Note: the PDK is modified. The flow below ran on IHP SG13G2 with a modified .lib file, in which the cells' delays, pin capacitances and power were randomly rescaled. The results are therefore not those of the original IHP SG13G2. The other PDK files (.lef, .gds, wire RC) are unchanged.

[src/rtl/toy_bus_itcm_arb.sv]
// Two-port round-robin arbiter and per-port read-response sequencer for the single-port ITCM SRAM.
// Latency: a read accepted in cycle T drives mem_en at T, captures rd_data at T+1 and presents ack_vld at T+2; writes complete at T.
// Backpressure: a port's reads stall (req_rdy=0) only when its response FIFO plus in-flight read would overflow; writes never stall.
//
// Ports:
//   clk, rst_n              sole clock, asynchronous active-low reset
//   inN_req_*               ToyBusReq request channel from master N (N = 0, 1), vld/rdy handshake
//   inN_ack_*               ToyBusAck read-response channel to master N, vld/rdy handshake
//   out0_mem_*              single SRAM port (word-addressed, rd_data one cycle after a read strobe)
module toy_bus_itcm_arb #(
    parameter int DW        = 32,
    parameter int AW        = 32,
    parameter int IDW       = 4,
    parameter int RSP_DEPTH = 2
) (
    input  logic              clk,
    input  logic              rst_n,

    input  logic              in0_req_vld,
    output logic              in0_req_rdy,
    input  logic [AW-1:0]     in0_req_addr,
    input  logic [DW/8-1:0]   in0_req_strb,
    input  logic [DW-1:0]     in0_req_data,
    input  logic              in0_req_opcode,
    input  logic [IDW-1:0]    in0_req_src_id,
    input  logic [IDW-1:0]    in0_req_tgt_id,
    output logic              in0_ack_vld,
    input  logic              in0_ack_rdy,
    output logic              in0_ack_opcode,
    output logic [DW-1:0]     in0_ack_data,
    output logic [IDW-1:0]    in0_ack_src_id,
    output logic [IDW-1:0]    in0_ack_tgt_id,

    input  logic              in1_req_vld,
    output logic              in1_req_rdy,
    input  logic [AW-1:0]     in1_req_addr,
    input  logic [DW/8-1:0]   in1_req_strb,
    input  logic [DW-1:0]     in1_req_data,
    input  logic              in1_req_opcode,
    input  logic [IDW-1:0]    in1_req_src_id,
    input  logic [IDW-1:0]    in1_req_tgt_id,
    output logic              in1_ack_vld,
    input  logic              in1_ack_rdy,
    output logic              in1_ack_opcode,
    output logic [DW-1:0]     in1_ack_data,
    output logic [IDW-1:0]    in1_ack_src_id,
    output logic [IDW-1:0]    in1_ack_tgt_id,

    output logic              out0_mem_en,
    output logic [AW-1:0]     out0_mem_addr,
    input  logic [DW-1:0]     out0_mem_rd_data,
    output logic [DW-1:0]     out0_mem_wr_data,
    output logic [DW/8-1:0]   out0_mem_wr_byte_en,
    output logic              out0_mem_wr_en
);

    localparam int PW = $clog2(RSP_DEPTH);
    localparam int CW = PW + 1;

    logic [1:0]          req_vld;
    logic [1:0]          req_op;
    logic [1:0]          ack_rdy;
    logic [1:0]          ack_vld;
    logic [1:0]          elig;
    logic [1:0]          grant;
    logic [1:0]          infl;
    logic [1:0]          pop;
    logic [IDW-1:0]      req_src [2];
    logic [CW:0]         commit  [2];
    logic [DW-1:0]       ack_dat [2];
    logic [IDW-1:0]      ack_tgt [2];

    logic                sel;
    logic                rd_gnt;
    logic [AW-1:0]       sel_addr;

    logic                last_gnt_q, last_gnt_d;
    logic                infl_vld_q, infl_vld_d;
    logic                infl_port_q, infl_port_d;
    logic [IDW-1:0]      infl_src_q, infl_src_d;

    logic [CW-1:0]       cnt_q    [2];
    logic [CW-1:0]       cnt_d    [2];
    logic [CW-1:0]       wr_ptr_q [2];
    logic [CW-1:0]       wr_ptr_d [2];
    logic [CW-1:0]       rd_ptr_q [2];
    logic [CW-1:0]       rd_ptr_d [2];
    logic [DW-1:0]       dat_q    [2][RSP_DEPTH];
    logic [DW-1:0]       dat_d    [2][RSP_DEPTH];
    logic [IDW-1:0]      tgt_q    [2][RSP_DEPTH];
    logic [IDW-1:0]      tgt_d    [2][RSP_DEPTH];

    assign req_vld    = {in1_req_vld, in0_req_vld};
    assign req_op     = {in1_req_opcode, in0_req_opcode};
    assign ack_rdy    = {in1_ack_rdy, in0_ack_rdy};
    assign req_src[0] = in0_req_src_id;
    assign req_src[1] = in1_req_src_id;

    for (genvar p = 0; p < 2; p++) begin : g_port
        assign infl[p]    = infl_vld_q && (infl_port_q == 1'(p));
        assign ack_vld[p] = (cnt_q[p] != '0);
        assign pop[p]     = ack_vld[p] & ack_rdy[p];
        // Slots committed next cycle: current entries, plus the read whose data lands
        // next edge, minus the entry leaving now. A pop this cycle frees room for a grant.
        assign commit[p]  = {1'b0, cnt_q[p]} + (CW+1)'(infl[p]) - (CW+1)'(pop[p]);
        assign elig[p]    = req_vld[p] & (req_op[p] | (commit[p] < (CW+1)'(RSP_DEPTH)));
        // Gate the head with vld so an empty FIFO presents zeros rather than stale data.
        assign ack_dat[p] = ack_vld[p] ? dat_q[p][rd_ptr_q[p][PW-1:0]] : '0;
        assign ack_tgt[p] = ack_vld[p] ? tgt_q[p][rd_ptr_q[p][PW-1:0]] : '0;
    end

    // Round robin: on a tie the port not granted last wins; last_gnt resets to 1 so in0 wins first.
    always_comb begin
        grant = elig;
        if (elig == 2'b11) begin
            grant = last_gnt_q ? 2'b01 : 2'b10;
        end
    end

    // With no grant the memory fields follow in0 and mem_en stays low.
    assign sel    = grant[1];
    assign rd_gnt = (|grant) & ~req_op[sel];

    assign in0_req_rdy = grant[0];
    assign in1_req_rdy = grant[1];

    assign sel_addr            = sel ? in1_req_addr : in0_req_addr;
    assign out0_mem_en         = |grant;
    assign out0_mem_wr_en      = req_op[sel];
    assign out0_mem_wr_data    = sel ? in1_req_data : in0_req_data;
    assign out0_mem_wr_byte_en = sel ? in1_req_strb : in0_req_strb;

    always_comb begin
        out0_mem_addr       = '0;
        out0_mem_addr[26:0] = sel_addr[28:2];
    end

    assign in0_ack_vld    = ack_vld[0];
    assign in0_ack_opcode = 1'b0;
    assign in0_ack_data   = ack_dat[0];
    assign in0_ack_src_id = '0;
    assign in0_ack_tgt_id = ack_tgt[0];
    assign in1_ack_vld    = ack_vld[1];
    assign in1_ack_opcode = 1'b0;
    assign in1_ack_data   = ack_dat[1];
    assign in1_ack_src_id = '0;
    assign in1_ack_tgt_id = ack_tgt[1];

    // Byte offset, address bits above the ITCM window and target ids carry no meaning here.
    logic unused_ok;
    assign unused_ok = ^{sel_addr[1:0], sel_addr[AW-1:29], in0_req_tgt_id, in1_req_tgt_id};

    always_comb begin
        last_gnt_d  = last_gnt_q;
        if (|grant) begin
            last_gnt_d = grant[1];
        end
        infl_vld_d  = rd_gnt;
        infl_port_d = sel;
        infl_src_d  = req_src[sel];

        cnt_d    = cnt_q;
        wr_ptr_d = wr_ptr_q;
        rd_ptr_d = rd_ptr_q;
        dat_d    = dat_q;
        tgt_d    = tgt_q;
        for (int p = 0; p < 2; p++) begin
            // The in-flight read's data is on rd_data now; push it into its port's FIFO.
            if (infl[p]) begin
                dat_d[p][wr_ptr_q[p][PW-1:0]] = out0_mem_rd_data;
                tgt_d[p][wr_ptr_q[p][PW-1:0]] = infl_src_q;
                wr_ptr_d[p] = wr_ptr_q[p] + CW'(1);
            end
            if (pop[p]) begin
                rd_ptr_d[p] = rd_ptr_q[p] + CW'(1);
            end
            cnt_d[p] = cnt_q[p] + CW'(infl[p]) - CW'(pop[p]);
        end
    end

    always_ff @(posedge clk or negedge rst_n) begin
        if (!rst_n) begin
            last_gnt_q  <= 1'b1;
            infl_vld_q  <= 1'b0;
            infl_port_q <= 1'b0;
            infl_src_q  <= '0;
            for (int p = 0; p < 2; p++) begin
                cnt_q[p]    <= '0;
                wr_ptr_q[p] <= '0;
                rd_ptr_q[p] <= '0;
                for (int i = 0; i < RSP_DEPTH; i++) begin
                    dat_q[p][i] <= '0;
                    tgt_q[p][i] <= '0;
                end
            end
        end else begin
            last_gnt_q  <= last_gnt_d;
            infl_vld_q  <= infl_vld_d;
            infl_port_q <= infl_port_d;
            infl_src_q  <= infl_src_d;
            cnt_q       <= cnt_d;
            wr_ptr_q    <= wr_ptr_d;
            rd_ptr_q    <= rd_ptr_d;
            dat_q       <= dat_d;
            tgt_q       <= tgt_d;
        end
    end

endmodule

[config.mk]
export PLATFORM = ihp-sg13g2
export DESIGN_NAME = toy_bus_itcm_arb
export DESIGN_NICKNAME = d
export VERILOG_FILES = /design/src/rtl/toy_bus_itcm_arb.sv
export SDC_FILE = /design/constraint.sdc
export NUM_CORES = 1
export LEC_CHECK = 0
export CORE_AREA = 20 20 209 212
export CTS_CLUSTER_DIAMETER = 80
export DETAILED_ROUTE_END_ITERATION = 8
export DIE_AREA = 0 0 229 232
export DONT_BUFFER_PORTS = 1
export GPL_TIMING_DRIVEN = 0
export LIB_FILES = /design/modified/sg13g2_stdcell_typ_1p20V_25C.lib
export SLEW_MARGIN = 20
export SYNTH_ARGS = -nofsm -noshare
export SYNTH_HDL_FRONTEND = slang
export SYNTH_SLANG_ARGS = --single-unit
export TNS_END_PERCENT = 1
[constraint.sdc]
create_clock -name clk -period 3.6 [get_ports clk]
set_input_delay 0.36 -clock clk [delete_from_list [all_inputs] [get_ports clk]]
set_output_delay 0.36 -clock clk [all_outputs]
set_load 0.01 [all_outputs]
[ihp-sg13g2_excerpts/config.mk]
# Some lines of ihp-sg13g2/config.mk
# A value set with ?= is a default, which the design's own settings replace.
export DONT_USE_CELLS += \
sg13g2_lgcp_1 \
sg13g2_sighold \
sg13g2_slgcp_1 \
sg13g2_dfrbp_2
export MIN_ROUTING_LAYER    ?= Metal2
export MAX_ROUTING_LAYER    ?= Metal5
[ihp-sg13g2_excerpts/tech.lef]
# Some lines of ihp-sg13g2/lef/sg13g2_tech.lef
LAYER Metal1
  TYPE ROUTING ;
  DIRECTION HORIZONTAL ;
  PITCH 0.42 ;
  WIDTH 0.16 ;
END Metal1
LAYER Metal2
  TYPE ROUTING ;
  DIRECTION VERTICAL ;
  PITCH 0.48 ;
  WIDTH 0.20 ;
END Metal2
LAYER Metal3
  TYPE ROUTING ;
  DIRECTION HORIZONTAL ;
  PITCH 0.42 ;
  WIDTH 0.20 ;
END Metal3
LAYER Metal4
  TYPE ROUTING ;
  DIRECTION VERTICAL ;
  PITCH 0.48 ;
  WIDTH 0.20 ;
END Metal4
LAYER Metal5
  TYPE ROUTING ;
  DIRECTION HORIZONTAL ;
  PITCH 0.42 ;
  WIDTH 0.20 ;
END Metal5
# Some lines of ihp-sg13g2/lef/sg13g2_stdcell.lef
SITE CoreSite
  CLASS CORE ;
  SIZE 0.48 BY 3.78 ;
END CoreSite
[ihp-sg13g2_excerpts/setRC.tcl]
# Some lines of ihp-sg13g2/setRC.tcl
# Resistance in kohm and capacitance in pF, per um of wire. Final timing uses extracted values instead.
set_layer_rc -layer Metal2 -resistance 2.53519E-03 -capacitance 1.69121E-04
set_layer_rc -layer Metal3 -resistance 1.54329E-03 -capacitance 1.82832E-04
set_layer_rc -layer Metal4 -resistance 6.31424E-04 -capacitance 1.66454E-04
set_layer_rc -layer Metal5 -resistance 6.84051E-04 -capacitance 8.57431E-05
set_wire_rc -signal -resistance 2.07259E-03 -capacitance 1.73072E-04
set_wire_rc -clock -resistance 2.48603E-03 -capacitance 1.44812E-04
[ihp-sg13g2_excerpts/modified/cells.lib]
/* modified .lib: these are not the original PDK's values */
/* Excerpt of the modified library that the flow read. Cells: for some kinds of gate, the type with
   the most instances after synthesis of the first run. Some cells of the worst setup path after
   synthesis of the first run are included. Delay tables are given for some arcs of that path, cut
   to the rows and columns near its slews and loads. Of an arc's conditions, only those that set its
   delay on the path are kept. Further tables are examples, with their first few index points only.
   Everything else is left out. */
/* /design/modified/sg13g2_stdcell_typ_1p20V_25C.lib (modified) */
library (sg13g2_stdcell_typ_1p20V_25C) {
  delay_model : table_lookup;
  capacitive_load_unit (1,pf);
  leakage_power_unit : "1pW";
  time_unit : "1ns";
  voltage_unit : "1V";
  nom_voltage : 1.2;
  power_lut_template (POWER_7x7ds1) {
    variable_1 : input_transition_time;
    variable_2 : total_output_net_capacitance;
  }
  lu_table_template (TIMING_DELAY_7x7ds1) {
    variable_1 : input_net_transition;
    variable_2 : total_output_net_capacitance;
  }
  power_lut_template (passive_POWER_7x1ds1) {
    variable_1 : input_transition_time;
  }
  cell (sg13g2_a21o_1) {
    area : 12.7008;
    pin (X) {
      direction : "output";
      function : "((A1*A2)+B1)";
      timing () {
        related_pin : "B1";
        timing_sense : positive_unate;
        timing_type : combinational;
        when : "(A1 * !A2)";
        cell_rise (TIMING_DELAY_7x7ds1) {
          index_1 ("0.0186, 0.0966, 0.174, 0.3294");
          index_2 ("0.001, 0.0234");
          values ( \
            "0.0729936, 0.164471", \
            "0.119989, 0.21362", \
            "0.149316, 0.246167", \
            "0.190237, 0.29365" \
          );
        }
      }
    }
    pin (A1) {
      direction : "input";
      capacitance : 0.00233712;
      rise_capacitance : 0.00233058;
      fall_capacitance : 0.00234366;
    }
    pin (A2) {
      direction : "input";
      capacitance : 0.00241431;
      rise_capacitance : 0.0024522;
      fall_capacitance : 0.00237642;
    }
    pin (B1) {
      direction : "input";
      capacitance : 0.0022632;
      rise_capacitance : 0.00231853;
      fall_capacitance : 0.00220789;
    }
  }
  cell (sg13g2_a21oi_1) {
    area : 9.072;
    cell_leakage_power : 67.5414;
    pin (Y) {
      direction : "output";
      function : "!((A1*A2)+B1)";
      internal_power () {
        related_pin : "B1";
        rise_power (POWER_7x7ds1) {
          index_1 ("0.0186, 0.0966");
          index_2 ("0.001, 0.0234");
          values ( \
            "0.00242526, 0.00290915", \
            "0.00236097, 0.00264001" \
          );
        }
      }
    }
    pin (A1) {
      direction : "input";
      capacitance : 0.00259197;
      rise_capacitance : 0.00256789;
      fall_capacitance : 0.00261605;
    }
    pin (A2) {
      direction : "input";
      capacitance : 0.00262256;
      rise_capacitance : 0.00266241;
      fall_capacitance : 0.00258272;
    }
    pin (B1) {
      direction : "input";
      capacitance : 0.00247533;
      rise_capacitance : 0.00253597;
      fall_capacitance : 0.0024147;
    }
  }
  cell (sg13g2_a22oi_1) {
    area : 10.8486;
    pin (Y) {
      direction : "output";
      function : "!((A1*A2)+(B1*B2))";
      timing () {
        related_pin : "B1";
        timing_sense : negative_unate;
        timing_type : combinational;
        when : "(A1 * !A2)";
        cell_rise (TIMING_DELAY_7x7ds1) {
          index_1 ("0.0186, 0.0966, 0.174");
          index_2 ("0.001, 0.0234");
          values ( \
            "0.0786768, 0.261213", \
            "0.120879, 0.310813", \
            "0.149665, 0.358295" \
          );
        }
      }
    }
    pin (A1) {
      direction : "input";
      capacitance : 0.0026691;
      rise_capacitance : 0.00264929;
      fall_capacitance : 0.00268892;
    }
    pin (A2) {
      direction : "input";
      capacitance : 0.00266229;
      rise_capacitance : 0.00270647;
      fall_capacitance : 0.00261812;
    }
    pin (B1) {
      direction : "input";
      capacitance : 0.00261257;
      rise_capacitance : 0.00273054;
      fall_capacitance : 0.0024946;
    }
    pin (B2) {
      direction : "input";
      capacitance : 0.00259324;
      rise_capacitance : 0.00264776;
      fall_capacitance : 0.00253872;
    }
  }
  cell (sg13g2_and2_1) {
    area : 9.072;
    cell_leakage_power : 56.4201;
    pin (X) {
      direction : "output";
      function : "(A*B)";
      timing () {
        related_pin : "A";
        timing_sense : positive_unate;
        timing_type : combinational;
        cell_rise (TIMING_DELAY_7x7ds1) {
          index_1 ("0.0186, 0.0966, 0.174");
          index_2 ("0.001, 0.0234, 0.039");
          values ( \
            "0.079557, 0.162098, 0.214542", \
            "0.118185, 0.201894, 0.254246", \
            "0.143533, 0.228234, 0.280858" \
          );
        }
      }
    }
    pin (A) {
      direction : "input";
      capacitance : 0.00183064;
      rise_capacitance : 0.00183195;
      fall_capacitance : 0.00182933;
    }
    pin (B) {
      direction : "input";
      capacitance : 0.00182601;
      rise_capacitance : 0.00186444;
      fall_capacitance : 0.00178757;
    }
  }
  cell (sg13g2_buf_1) {
    area : 7.2576;
    cell_leakage_power : 41.9205;
    pin (X) {
      direction : "output";
      function : "A";
      timing () {
        related_pin : "A";
        timing_sense : positive_unate;
        timing_type : combinational;
        cell_rise (TIMING_DELAY_7x7ds1) {
          index_1 ("0.0186, 0.0966, 0.174");
          index_2 ("0.001, 0.0234, 0.039");
          values ( \
            "0.0397607, 0.092252, 0.127113", \
            "0.0663794, 0.119382, 0.1543", \
            "0.0830304, 0.136623, 0.171474" \
          );
        }
      }
    }
    pin (A) {
      direction : "input";
      capacitance : 0.00165227;
      rise_capacitance : 0.00167369;
      fall_capacitance : 0.00163086;
    }
  }
  cell (sg13g2_buf_16) {
    area : 45.36;
    pin (X) {
      direction : "output";
      function : "A";
      timing () {
        related_pin : "A";
        timing_sense : positive_unate;
        timing_type : combinational;
        cell_fall (TIMING_DELAY_7x7ds1) {
          index_1 ("0.0186, 0.0966");
          index_2 ("0.001, 0.3744");
          values ( \
            "0.0504983, 0.103648", \
            "0.0801256, 0.13431" \
          );
        }
      }
    }
    pin (A) {
      direction : "input";
      capacitance : 0.0124464;
      rise_capacitance : 0.0126551;
      fall_capacitance : 0.0122377;
    }
  }
  cell (sg13g2_buf_8) {
    area : 23.5872;
    pin (X) {
      direction : "output";
      function : "A";
      timing () {
        related_pin : "A";
        timing_sense : positive_unate;
        timing_type : combinational;
        cell_fall (TIMING_DELAY_7x7ds1) {
          index_1 ("0.0186, 0.0966");
          index_2 ("0.001, 0.1872");
          values ( \
            "0.0504326, 0.102867", \
            "0.0801584, 0.133561" \
          );
        }
      }
    }
    pin (A) {
      direction : "input";
      capacitance : 0.00625302;
      rise_capacitance : 0.00635746;
      fall_capacitance : 0.00614859;
    }
  }
  cell (sg13g2_dfrbpq_1) {
    area : 48.9888;
    cell_leakage_power : 290.994;
    pin (Q) {
      direction : "output";
      function : "IQ";
      timing () {
        related_pin : "CLK";
        timing_sense : non_unate;
        timing_type : rising_edge;
        cell_rise (TIMING_DELAY_7x7ds1) {
          index_1 ("0.0186, 0.0966, 0.174");
          index_2 ("0.001, 0.0234");
          values ( \
            "0.137555, 0.194969", \
            "0.170617, 0.228538", \
            "0.193206, 0.25102" \
          );
        }
      }
    }
    pin (CLK) {
      direction : "input";
      capacitance : 0.00216035;
      rise_capacitance : 0.00231609;
      fall_capacitance : 0.00197865;
      internal_power () {
        rise_power (passive_POWER_7x1ds1) {
          index_1 ("0.0186, 0.0966");
          values ( \
            "0.0152446, 0.0147115" \
          );
        }
      }
    }
    pin (D) {
      direction : "input";
      capacitance : 0.0011073;
      rise_capacitance : 0.00109943;
      fall_capacitance : 0.00111518;
    }
    pin (RESET_B) {
      direction : "input";
      capacitance : 0.00396759;
      rise_capacitance : 0.00397534;
      fall_capacitance : 0.00396114;
    }
    ff (IQ,IQN) {
      clear : "RESET_B'";
      clocked_on : "CLK";
      next_state : "D";
    }
  }
  cell (sg13g2_inv_1) {
    area : 5.4432;
    cell_leakage_power : 37.1719;
    pin (Y) {
      direction : "output";
      function : "!(A)";
      timing () {
        related_pin : "A";
        timing_sense : negative_unate;
        timing_type : combinational;
        cell_rise (TIMING_DELAY_7x7ds1) {
          index_1 ("0.0186, 0.0966");
          index_2 ("0.001, 0.0234, 0.039");
          values ( \
            "0.0252946, 0.104423, 0.157609", \
            "0.0489951, 0.156676, 0.211981" \
          );
        }
      }
    }
    pin (A) {
      direction : "input";
      capacitance : 0.00289612;
      rise_capacitance : 0.00294839;
      fall_capacitance : 0.00284387;
    }
  }
  cell (sg13g2_mux2_1) {
    area : 18.144;
    cell_leakage_power : 187.218;
    pin (X) {
      direction : "output";
      function : "(!S*A0)+(S*A1)";
      timing () {
        related_pin : "A0";
        timing_sense : positive_unate;
        timing_type : combinational;
        cell_rise (TIMING_DELAY_7x7ds1) {
          index_1 ("0.0186, 0.0966");
          index_2 ("0.001, 0.0234");
          values ( \
            "0.0606548, 0.114873", \
            "0.08792, 0.142394" \
          );
        }
      }
      internal_power () {
        related_pin : "S";
        rise_power (POWER_7x7ds1) {
          index_1 ("0.0186, 0.0966");
          index_2 ("0.001, 0.0234");
          values ( \
            "0.0114367, 0.0119163", \
            "0.0113216, 0.0117769" \
          );
        }
      }
    }
    pin (A0) {
      direction : "input";
      capacitance : 0.002002;
      rise_capacitance : 0.00203257;
      fall_capacitance : 0.00197142;
    }
    pin (A1) {
      direction : "input";
      capacitance : 0.00207692;
      rise_capacitance : 0.00210737;
      fall_capacitance : 0.00204647;
    }
    pin (S) {
      direction : "input";
      capacitance : 0.00363622;
      rise_capacitance : 0.00366954;
      fall_capacitance : 0.0036029;
    }
  }
  cell (sg13g2_nand2_1) {
    area : 7.2576;
    cell_leakage_power : 56.0595;
    pin (Y) {
      direction : "output";
      function : "!(A*B)";
    }
    pin (A) {
      direction : "input";
      capacitance : 0.00207787;
      rise_capacitance : 0.0021079;
      fall_capacitance : 0.00204784;
    }
    pin (B) {
      direction : "input";
      capacitance : 0.00214425;
      rise_capacitance : 0.00222914;
      fall_capacitance : 0.00205934;
    }
  }
  cell (sg13g2_nand3b_1) {
    area : 12.7008;
    pin (Y) {
      direction : "output";
      function : "!(!A_N*B*C)";
      timing () {
        related_pin : "A_N";
        timing_sense : positive_unate;
        timing_type : combinational;
        cell_fall (TIMING_DELAY_7x7ds1) {
          index_1 ("0.0186, 0.0966");
          index_2 ("0.001, 0.0234, 0.039");
          values ( \
            "0.0875703, 0.246166, 0.353485", \
            "0.123865, 0.282483, 0.390109" \
          );
        }
      }
    }
    pin (A_N) {
      direction : "input";
      capacitance : 0.00160024;
      rise_capacitance : 0.00162181;
      fall_capacitance : 0.00157866;
    }
    pin (B) {
      direction : "input";
      capacitance : 0.00214062;
      rise_capacitance : 0.00221673;
      fall_capacitance : 0.00206451;
    }
    pin (C) {
      direction : "input";
      capacitance : 0.00215268;
      rise_capacitance : 0.00224003;
      fall_capacitance : 0.00206534;
    }
  }
  cell (sg13g2_nor2_1) {
    area : 7.2576;
    cell_leakage_power : 53.9003;
    pin (Y) {
      direction : "output";
      function : "!(A+B)";
    }
    pin (A) {
      direction : "input";
      capacitance : 0.00270621;
      rise_capacitance : 0.00268084;
      fall_capacitance : 0.00273157;
    }
    pin (B) {
      direction : "input";
      capacitance : 0.00259796;
      rise_capacitance : 0.00266357;
      fall_capacitance : 0.00253235;
    }
  }
  cell (sg13g2_nor2_2) {
    area : 10.8864;
    pin (Y) {
      direction : "output";
      function : "!(A+B)";
      timing () {
        related_pin : "A";
        timing_sense : negative_unate;
        timing_type : combinational;
        cell_fall (TIMING_DELAY_7x7ds1) {
          index_1 ("0.0186, 0.0966, 0.174");
          index_2 ("0.001, 0.0234");
          values ( \
            "0.0208074, 0.0447189", \
            "0.0430231, 0.0809301", \
            "0.0555182, 0.105413" \
          );
        }
      }
    }
    pin (A) {
      direction : "input";
      capacitance : 0.00516495;
      rise_capacitance : 0.00512426;
      fall_capacitance : 0.00520565;
    }
    pin (B) {
      direction : "input";
      capacitance : 0.00498784;
      rise_capacitance : 0.0051185;
      fall_capacitance : 0.00485718;
    }
  }
  cell (sg13g2_o21ai_1) {
    area : 9.072;
    cell_leakage_power : 100.046;
    pin (Y) {
      direction : "output";
      function : "!((A1+A2)*B1)";
      timing () {
        related_pin : "A1";
        timing_sense : negative_unate;
        timing_type : combinational;
        cell_rise (TIMING_DELAY_7x7ds1) {
          index_1 ("0.0186, 0.0966");
          index_2 ("0.001, 0.0234");
          values ( \
            "0.0962518, 0.322023", \
            "0.137302, 0.368686" \
          );
        }
      }
    }
    pin (A1) {
      direction : "input";
      capacitance : 0.00252866;
      rise_capacitance : 0.00259813;
      fall_capacitance : 0.00245919;
    }
    pin (A2) {
      direction : "input";
      capacitance : 0.00250545;
      rise_capacitance : 0.00264566;
      fall_capacitance : 0.00236525;
    }
    pin (B1) {
      direction : "input";
      capacitance : 0.00240722;
      rise_capacitance : 0.00247472;
      fall_capacitance : 0.00233973;
    }
  }
  cell (sg13g2_or3_1) {
    area : 12.7008;
    cell_leakage_power : 95.0999;
    pin (X) {
      direction : "output";
      function : "(A+B+C)";
      timing () {
        related_pin : "A";
        timing_sense : positive_unate;
        timing_type : combinational;
        cell_rise (TIMING_DELAY_7x7ds1) {
          index_1 ("0.0186, 0.0966, 0.174");
          index_2 ("0.001, 0.0234");
          values ( \
            "0.0884423, 0.18111", \
            "0.144456, 0.237663", \
            "0.182537, 0.277241" \
          );
        }
      }
    }
    pin (A) {
      direction : "input";
      capacitance : 0.00181596;
      rise_capacitance : 0.00182337;
      fall_capacitance : 0.00180856;
    }
    pin (B) {
      direction : "input";
      capacitance : 0.00176934;
      rise_capacitance : 0.00179507;
      fall_capacitance : 0.00174362;
    }
    pin (C) {
      direction : "input";
      capacitance : 0.00168216;
      rise_capacitance : 0.00174957;
      fall_capacitance : 0.00161475;
    }
  }
  cell (sg13g2_tielo) {
    area : 7.2576;
    cell_leakage_power : 43.9645;
    pin (L_LO) {
      direction : "output";
      function : "0";
    }
  }
  cell (sg13g2_xnor2_1) {
    area : 14.5152;
    cell_leakage_power : 148.023;
    pin (Y) {
      direction : "output";
      function : "!(A^B)";
      timing () {
        related_pin : "A";
        timing_sense : non_unate;
        timing_type : combinational;
        cell_rise (TIMING_DELAY_7x7ds1) {
          index_1 ("0.0186, 0.0966");
          index_2 ("0.001, 0.0234, 0.039");
          values ( \
            "0.0587478, 0.201328, 0.298455", \
            "0.0884928, 0.23607, 0.333589" \
          );
        }
      }
    }
    pin (A) {
      direction : "input";
      capacitance : 0.00539692;
      rise_capacitance : 0.00542878;
      fall_capacitance : 0.00536506;
    }
    pin (B) {
      direction : "input";
      capacitance : 0.00488478;
      rise_capacitance : 0.00490523;
      fall_capacitance : 0.00486433;
    }
  }
}
Results with the modified .lib:
# Cells and area after synthesis of the first run, for the excerpt's cell types
# synth_cell_usage
lib_cell	n	area_um2
mux2_1	211	3828.4
dfrbpq_1	159	7789.2
nand2_1	77	558.8
a21oi_1	75	680.4
buf_1	57	413.7
nor2_1	10	72.6
buf_8	7	165.1
inv_1	7	38.1
xnor2_1	5	72.6
o21ai_1	5	45.4
a21o_1	3	38.1
nand3b_1	3	38.1
buf_16	2	90.7
a22oi_1	2	21.7
or3_1	1	12.7
nor2_2	1	10.9
and2_1	1	9.1
tielo	1	7.3
types not in the excerpt (10)	89	832.8
total	716	14725.6

# Cell delays on the worst setup path before layout of the first run
# OpenSTA, ideal clock, no wires.
# synth_launch
path_type	input to output
input_arrival_ns	0.3600
# synth_path_arcs
lib_cell	pins	edges	in_slew_ns	load_pF	arc_delay_ns	t_out_ns
nand3b_1	A_N to Y	fall to fall	0.0000	0.0068	0.1199	0.4799
a22oi_1	B1 to Y	fall to rise	0.0983	0.0050	0.1554	0.6353
a21o_1	B1 to X	rise to rise	0.1264	0.0017	0.1341	0.7694
buf_1	A to X	rise to rise	0.0348	0.0141	0.0761	0.8456
nor2_2	A to Y	rise to fall	0.0538	0.0062	0.0378	0.8834
buf_8	A to X	fall to fall	0.0483	0.0430	0.0736	0.9570
buf_16	A to X	fall to fall	0.0259	0.0434	0.0593	1.0163
a21o_1	A2 to X	fall to fall	0.0194	0.0100	0.1750	1.1913
# synth_path_end
arrival_ns	1.1913
t_required_ns	3.2400
path_slack_ns	2.0487

Results with the modified .lib:
==> results.yml, run 1 <==
cells_and_area:
  fillers: 1988
  fin_util_pct: 46.8
  fin_nets: 1021
  areaGrowthSynthToFinish_pct: 13.3
  drive_gt1_share_pct: 7.61
  diodes: 0
clocking:
  clk_pin_slew_ns: 0.02
  cts_resized: 0
  cts_inserted_buffers: 49
  cts_tree: "built"
  cts.sinks: 159
  cts_setup_buffers: 0
  htreeDepth: 5
  postCtsHoldBufs: 0
  root_buffer: "buf_8"
  clk_latency_ns: 0.25
  cts_buffer_depth: 3
floorplan:
  core_region_area_sq_um: 35700
  die_w_um: 229
  initial_core_util_pct: 41.3
  ioPinCount: 348
  die_h_um: 232
  core.rowCount: 50
  dieArea_sq_um: 53100
  nWellTaps: 0
global_routing:
  grt_use_metal3_pct: 16.6
  grt_start_max_net_pins: 160
  metal2_usage_pct: 20.4
  antenna_found_initial: 0
  track_usage_pct: 9.28
  grt_overflow: 0
  grt_pass1_vias: 6204
  grt_use_metal4_pct: 0.448
  grt-busiest-layer: "Metal2"
  grt_pass1_wl_um: 53200
drt:
  drtIter0Drc: 220
  route.vias.total: 5523
  totalWireLength_um: 37500
  drc: 0
  via_per_inst: 6.67
  dr.pass1.iters: 4
  detail_route.wl_per_cell_um: 45.2
  drtAntennaViolNets: 0
worst_setup_path:
  cp_slowest_cell: "a221oi_1"
  arrival_ns: 1.85
  path_delay_family: "buffers and inverters"
  critical_path_class: "flop to output port"
  cp-end-kind: "output port"
  cpPeakStageDelay_ns: 0.25
  worstPathRequired_ns: 3.24
  r2r_start: "infl_port_q"
  r2r_slack_ns: 2.15
  crit_chain: "nand2b_2, buf_8, o21ai_1, a221oi_1, nor2_2, buf_8, buf_16, buf_1, buf_16, buf_1, mux2_1"
  startpoint_type: "flop"
  reg2reg_depth: 9
  cp_max_fo: 8
  crit_buf_inv: 6
  rr_endpoint: "infl_src_q[3]"
synth:
  synthXorXnorAreaFrac_pct: 0.591
  muxShareOfSynthArea_pct: 26.0
  ys_seq_area_share_pct: 52.9
  synth_top_area_share_pct: 52.9
  synth_most_common_cell: "mux2_1"
  yosys.area_share.simple_pct: 10.1
  synth_ff_type: "dfrbpq_1"
  postSynthCellCount: 716
  syn_area_sq_um: 14700
  yosysUniqueCellTypes: 28
  synth.largest_area_cell: "dfrbpq_1"
  synth-compound-area-share_pct: 5.43
  ys_top_cells_by_count: "mux2_1 (211), dfrbpq_1 (159), nand2_1 (77)"
  ys_ff_latch: 159
  synth_area_leaders: "dfrbpq_1 (53%), mux2_1 (26%), a21oi_1 (4.6%)"
  synth_comb_area_leader: "multiplexers"
  yosys_warnings: 1
  avgSynthCellArea_sq_um: 20.6
pwr:
  peakVddDrop_uv: 5250
  leakage_nw: 955
  p_per_area_nw_per_um2: 543
  p_total_w: 0.00906
status:
  status: "finished, violations left"
  violations: "fanout limit"
sta:
  hold_viol: 0
  drv_fanout: 1
  period_share_pct: 61.3
  fmax_mhz: 453
  final-setup-viol-count: 0
  skew_ns: 0.00387
  tightest_slew_ns: 0.320
  slew_headroom_pct: 87.2
  period_minus_slack_ns: 2.21
  grt_setup_unrepaired: "no"
  maxSlewViolCount: 0
  setup_tns_ns: 0
hold_path:
  min_path_type: "input port to async pin"
place:
  gp_congestion: 0.785
  place.detailed.hpwl_um: 29400
  port_buffers: 0
run:
  maxCapViolations: 0
routing by layer:
layer | wire [um] | vias to the layer above
Metal2 | 18100 | 2643
Metal1 | - | 2790
Metal5 | 0 | -
Metal4 | 765 | 0
Metal3 | 18600 | 90
state kept, by name, summed over array words and instances (netlist names):
name         flops
infl_src_q       4
rd_ptr_q         2
wr_ptr_q         2
infl_port_q      1
cnt_q            4
last_gnt_q       1
infl_vld_q       1
tgt_q           16
dat_q          128
placed cells by master (no fill, tap or decap), drive strengths merged:
cell type  synthesis  final
mux2             211    211
nand2             78     78
nor2              11     11
tielo              1     15
nor3               2      2
dfrbpq           159    159
o21ai              5      5
and2               1      1
nor2b              5      5
xnor2              5      5
or3                1      1
a21o               3      3
nor4               1      1
nand3b             3      3
nand3              2      2
inv                7      7
buf               67    165
nand2b            75     75
a21oi             75     75
a22oi              2      2
a221oi             1      1
xor2               1      1
worst max path at each step:
stage / from / to / slack, ns / depth (start not counted)
final: infl_port_q / out0_mem_addr[16] / 1.39 / 11
after global routing: infl_port_q / out0_mem_addr[20] / 1.25 / 11
after CTS: infl_port_q / out0_mem_wr_data[2] / 1.50 / 10
after detailed placement: in1_ack_rdy / out0_mem_wr_data[2] / 1.74 / 10
after global placement: in1_ack_rdy / out0_mem_wr_en / 1.92 / 8
after floorplan: in1_ack_rdy / out0_mem_wr_en / 2.05 / 8
kinds of logic (layout without fill, tap and decap cells):
kind of cell / count (synthesis) / count (layout)
mux: 211 / 211
simple gates: 179 / 179
flops: 159 / 159
compound gates: 86 / 86
buf+inv: 74 / 172
xor+xnor: 6 / 6
other cells: 1 / 15
per-stage QoR:
step	cells	cell area, sq um	worst slack [ns]	hold slack, ns
final	828	16700	1.39	0.205
after global routing	828	16700	1.25	0.178
after CTS	827	16700	1.50	0.185
after detailed placement	777	15200	1.74	0.253
after global placement	730	14800	1.92	0.252
after floorplan	730	14800	2.05	0.242
report_power, final:
part / switching, W / internal (W)
Clock: 0.000487 / 0.00113
Combinational: 0.000989 / 0.00129
Sequential: 0.000232 / 0.00493
Total: 0.00171 / 0.00735
cell type report:
cell class | count | area (sq um) | area share, %
multi-input combinational | 482 | 6210 | 37.2
sequential | 159 | 7790 | 46.7
clock buffer | 50 | 1510 | 9.07
timing repair buffer | 48 | 348 | 2.09
tie | 15 | 109 | 0.652
buffer | 67 | 684 | 4.10
inverter | 7 | 38.1 | 0.228
Power figures use the tool's default switching activity.
==> inputs of run 2 (changes only) <==
--- a/config.mk
+++ b/config.mk
@@ -5,10 +5,11 @@
 export SDC_FILE = /design/constraint.sdc
 export NUM_CORES = 1
 export LEC_CHECK = 0
-export CORE_AREA = 20 20 209 212
+export ABC_AREA = 1
+export CORE_AREA = 20 20 215 218
 export CTS_CLUSTER_DIAMETER = 80
 export DETAILED_ROUTE_END_ITERATION = 8
-export DIE_AREA = 0 0 229 232
+export DIE_AREA = 0 0 235 238
 export DONT_BUFFER_PORTS = 1
 export GPL_TIMING_DRIVEN = 0
 export LIB_FILES = /design/modified/sg13g2_stdcell_typ_1p20V_25C.lib
==> constraint.sdc (replaced) <==
create_clock -name clk -period 2.21 [get_ports clk]
set_input_delay 0.221 -clock clk [delete_from_list [all_inputs] [get_ports clk]]
set_output_delay 0.221 -clock clk [all_outputs]
set_load 0.01 [all_outputs]
Results with the modified .lib:
==> results.yml, run 2 <==
clocking:
  clk_latency_ns: 0.26
  cts.sinks: 159
  clk_pin_slew_ns: 0.02
  cts_inserted_buffers: 49
  cts_resized: 0
  cts_tree: "built"
  root_buffer: "buf_8"
  postCtsHoldBufs: 0
  cts_setup_buffers: 0
  htreeDepth: 5
  cts_buffer_depth: 3
synth:
  synth_top_area_share_pct: 49.6
  avgSynthCellArea_sq_um: 14.8
  synth_most_common_cell: "nor2_1"
  muxShareOfSynthArea_pct: 0
  syn_area_sq_um: 15700
  synthXorXnorAreaFrac_pct: 0.739
  yosys_warnings: 1
  ys_seq_area_share_pct: 49.6
  synth_comb_area_leader: "simple AND/OR/NAND/NOR gates"
  yosys.area_share.simple_pct: 33.3
  postSynthCellCount: 1058
  synth.largest_area_cell: "dfrbpq_1"
  yosysUniqueCellTypes: 21
  synth-compound-area-share_pct: 8.32
  ys_ff_latch: 159
  synth_area_leaders: "dfrbpq_1 (50%), nor2_1 (16%), a21oi_1 (8.3%)"
  synth_ff_type: "dfrbpq_1"
  ys_top_cells_by_count: "nor2_1 (347), dfrbpq_1 (159), a21oi_1 (144)"
cells_and_area:
  reg_top3: "dat_q: 128 flops, tgt_q: 16 flops"
  stdcell_area_sq_um: 17900
  areaGrowthSynthToFinish_pct: 13.9
  regMostFlops: "dat_q"
  largest_reg_flops: 128
  drive_gt1_share_pct: 19.3
  final_cell_mix: "nor2_1 (347), dfrbpq_1 (159), a21oi_1 (144), buf_1 (127), nor3_1 (112)"
  fillers: 2194
  diodes: 0
  fin_nets: 1393
  mostFrequentLayoutCell: "nor2_1"
floorplan:
  die_w_um: 235
  initial_core_util_pct: 41.9
  nWellTaps: 0
  core.rowCount: 51
  ioPinCount: 348
  die_h_um: 238
  dieArea_sq_um: 55900
  core_region_area_sq_um: 37500
pwr:
  leakage_nw: 958
  p_per_area_nw_per_um2: 796
  peakVddDrop_uv: 8730
hold_path:
  min_path_type: "input port to flop"
  min_from: "in0_req_src_id[1]"
  hold_depth: 2
  holdPathEnd: "infl_src_q[1]"
sta:
  tightest_slew_ns: 0.349
  maxSlewViolCount: 0
  setup_tns_ns: 0
  period_minus_slack_ns: 1.78
  fmax_mhz: 561
  skew_ns: 0.0118
  hold_viol: 0
  period_share_pct: 80.7
  drv_fanout: 1
  grt_setup_unrepaired: "no"
  final-setup-viol-count: 0
  slew_headroom_pct: 86.1
  whs_ns: 0.0595
worst_setup_path:
  r2r_start: "cnt_q[0]"
  arrival_ns: 1.56
  cp-end-kind: "output port"
  startpoint_type: "flop"
  reg2reg_depth: 13
  cp_max_fo: 8
  worstPathRequired_ns: 1.99
  r2r_slack_ns: 0.96
  rr_endpoint: "last_gnt_q"
  critical_path_class: "flop to output port"
drt:
  detail_route.wl_per_cell_um: 35.7
  dr.pass1.iters: 5
  route.vias.total: 7553
  drtAntennaViolNets: 0
  drtIter0Drc: 439
  via_per_inst: 6.29
  totalWireLength_um: 42900
  drc: 0
run:
  maxCapViolations: 0
global_routing:
  grt_pass1_vias: 7755
  grt_pass1_wl_um: 61400
  grt_use_metal4_pct: 0.415
  grt-busiest-layer: "Metal2"
  antenna_found_initial: 0
  grt_use_metal3_pct: 16.5
  metal2_usage_pct: 23.2
  grt_start_max_net_pins: 160
  track_usage_pct: 9.89
  grt_overflow: 0
status:
  violations: "fanout limit"
  status: "finished, violations left"
place:
  gp_congestion: 0.726
  port_buffers: 0
  place.detailed.hpwl_um: 33800
  place_area_sq_um: 16400
run 2: kinds of logic (layout without fill, tap and decap cells):
kind of cell | Yosys count | after routing
simple gates | 599 | 599
flops | 159 | 159
buf+inv | 147 | 275
compound gates | 144 | 144
xor+xnor | 8 | 8
other cells | 1 | 15
run 2: worst max-delay path: stages, from the launching register on:
cell	delay (ns)
dfrbpq_1	0.14
buf_2	0.07
buf_1	0.15
inv_1	0.19
buf_1	0.20
buf_1	0.12
buf_1	0.15
nor2_1	0.05
nor3_1	0.24
run 2: final cells by class:
cell class | instances | area (sq um) | share of cell area [%]
plain buffers | 92 | 947 | 5.29
clock buffers | 50 | 1510 | 8.46
inverters | 55 | 312 | 1.74
multi-input cells | 751 | 6650 | 37.2
flip-flops and latches | 159 | 7790 | 43.5
tie cells | 15 | 109 | 0.609
repair buffers | 78 | 566 | 3.16
run 2: metrics by stage:
step                      instances  utilization, %  total power [W]  setup slack (ns)
after global placement         1072            42.2           0.0113             0.936
after detailed placement       1150            43.7           0.0116             0.664
after CTS                      1200            47.7           0.0143             0.400
after global routing           1200            47.7           0.0149             0.287
final                          1200            47.7           0.0142             0.426
after floorplan                1072               -           0.0103              1.12
run 2: power breakdown:
group,internal [W],switching [W]
clock network,0.00184,0.000799
registers,0.00764,0.000362
logic,0.00122,0.00237
total,0.0107,0.00353
run 2: how the worst max path moves through the flow:
stage	from	endpoint	cells after the start
global placement	rd_ptr_q[2]	in0_ack_tgt_id[1]	5
CTS	rd_ptr_q[2]	in0_ack_tgt_id[2]	8
global route	rd_ptr_q[2]	in0_ack_tgt_id[2]	8
floorplan	in1_ack_rdy	out0_mem_addr[26]	13
detailed placement	in1_ack_rdy	out0_mem_addr[25]	15
finish	rd_ptr_q[2]	in0_ack_tgt_id[2]	8
run 2: routing by layer:
layer | part of all wire, % | routed length, um
Metal2 | 49 | 21100
Metal3 | 47 | 20300
Metal4 | 3.3 | 1400
Metal5 | 0.23 | 97
==> inputs of run 3 (changes only) <==
==> constraint.sdc (replaced) <==
create_clock -name clk -period 1.6 [get_ports clk]
set_input_delay 0.16 -clock clk [delete_from_list [all_inputs] [get_ports clk]]
set_output_delay 0.16 -clock clk [all_outputs]
set_load 0.01 [all_outputs]
Results with the modified .lib:
==> results.yml, run 3 (synthesis results as in run 2) <==
status:
  status: "finished, violations left"
  violations: "fanout limit"
global_routing:
  grt_pass1_wl_um: 61700
  grt_overflow: 0
  grt_pass1_vias: 7794
  antenna_found_initial: 0
  track_usage_pct: 9.94
  grt_start_max_net_pins: 160
pwr:
  cell_internal_pwr_w: 0.0150
  switching_share_pct: 25.0
  p_seq_share_pct: 55.4
  p_per_area_nw_per_um2: 1090
  leakage_nw: 944
  peakVddDrop_uv: 12100
  combPwrFrac_pct: 26.3
  p_clk_share_pct: 18.3
  p_total_w: 0.0200
  netSwitchingPower_w: 0.00499
worst_setup_path:
  cp_max_fo: 8
  crit_start: "cnt_q[3]"
  r2r_slack_ns: 0.41
  cp_common_cell: "buf_1"
  cp-end-kind: "output port"
  crit_chain: "nor2_1, buf_1, buf_1, buf_1, buf_1, nor3_1"
  reg2reg_depth: 9
  cp_slowest_cell: "nor3_1"
  critical_path_class: "flop to output port"
  rr_endpoint: "dat_q[4]"
  cpPeakStageDelay_ns: 0.31
  arrival_ns: 1.33
  worstPathRequired_ns: 1.44
  r2r_start: "infl_vld_q"
  startpoint_type: "flop"
clocking:
  clk_latency_ns: 0.26
  cts_tree: "built"
  cts.sinks: 159
  root_buffer: "buf_8"
  clk_pin_slew_ns: 0.02
  cts_setup_buffers: 0
  cts_inserted_buffers: 49
  htreeDepth: 5
  cts_buffer_depth: 3
sta:
  period_share_pct: 93.1
  drv_fanout: 1
  whs_ns: 0.0114
  maxSlewViolCount: 0
  skew_ns: 0.0108
  slew_headroom_pct: 86.3
  fmax_mhz: 671
  period_minus_slack_ns: 1.49
  final-setup-viol-count: 0
  tightest_slew_ns: 0.344
  grt_setup_unrepaired: "yes"
  hold_viol: 0
drt:
  dr.pass1.iters: 4
  drc: 0
  route.vias.total: 7610
  drtAntennaViolNets: 0
  totalWireLength_um: 43200
  detail_route.wl_per_cell_um: 35.9
  via_per_inst: 6.33
  drtIter0Drc: 414
place:
  port_buffers: 0
  place_area_sq_um: 16400
  gp_congestion: 0.726
  dp.cells: 1150
  place.detailed.hpwl_um: 33800
floorplan:
  initial_core_util_pct: 41.9
  ioPinCount: 348
  dieArea_sq_um: 55900
  die_h_um: 238
  die_w_um: 235
  core.rowCount: 51
  nWellTaps: 0
  core_region_area_sq_um: 37500
cells_and_area:
  drive_gt1_share_pct: 24.3
  fin_util_pct: 48.8
  diodes: 0
  stdcell_area_sq_um: 18300
  final_cell_mix: "nor2_1 (345), dfrbpq_1 (158), a21oi_1 (144), buf_1 (108), nor2_2 (93)"
  regMostFlops: "dat_q"
  mostFrequentLayoutCell: "nor2_1"
  areaGrowthSynthToFinish_pct: 16.5
  reg_top3: "dat_q: 128 flops, tgt_q: 16 flops"
  fin_nets: 1396
  stdcell_count: 1203
  largest_reg_flops: 128
run:
  maxCapViolations: 0
hold_path:
  min_path_type: "input port to async pin"
==> run 3: timing repair <==
action / 4_1_cts / 5_1_grt
gates cloned: 0 / 0
gates resized for setup: 19 / 47
hold buffers: 3 / 0
endpoints found under the hold margin: 3 / 0
pin swaps: 0 / 1
endpoints found under the setup margin: 36 / 95
==> run 3: area by class of cell <==
class	instances	area [sq um]
Tie cell	15	109
Fill cell	2162	19200
Buffer	92	947
Multi-Input combinational cell	751	6930
Timing Repair Buffer	81	691
Sequential cell	159	7790
Clock buffer	50	1510
Inverter	55	314
==> run 3: stage by stage <==
stage / setup TNS [ns] / worst slack [ns]
final: 0 / 0.111
after global routing: -0.00227 / -0.00227
after CTS: 0 / 0.00164
after detailed placement: 0 / 0.126
after global placement: 0 / 0.387
after floorplan: 0 / 0.621
==> run 3: worst max-delay path by stage <==
stage                               end  slack [ns]  depth (start not counted)
floorplan             out0_mem_addr[26]        0.62                         13
detailed placement    in0_ack_tgt_id[2]        0.13                          8
global route        out0_mem_wr_data[3]      -0.002                         12
global placement      in0_ack_tgt_id[1]        0.39                          5
CTS                     in1_ack_data[7]       0.002                          8
finish                in0_ack_tgt_id[1]        0.11                          6
==> run 3: power by group through the flow <==
stage          logic (W)  clock network [W]  registers, W
2_1_floorplan    0.00331                  0        0.0110
3_3_place_gp     0.00462                  0        0.0110
3_5_place_dp     0.00500                  0        0.0111
4_1_cts          0.00512            0.00366        0.0111
5_1_grt          0.00587            0.00383        0.0112
6_report         0.00525            0.00365        0.0111
==> run 3: per-layer routing <==
layer	up-vias	GRT usage, %	wire, um
Metal5	-	0.0931	95
Metal4	6	0.400	1360
Metal3	192	16.5	20300
Metal2	3635	23.5	21500
Metal1	3777	-	-
==> run 3: worst max-delay path, delay by kind of cell, from the launching register on <==
family                 cells  cell delay, ns
buffers and inverters      4            0.56
DFF                        1            0.17
and+or+nand+nor            2            0.36
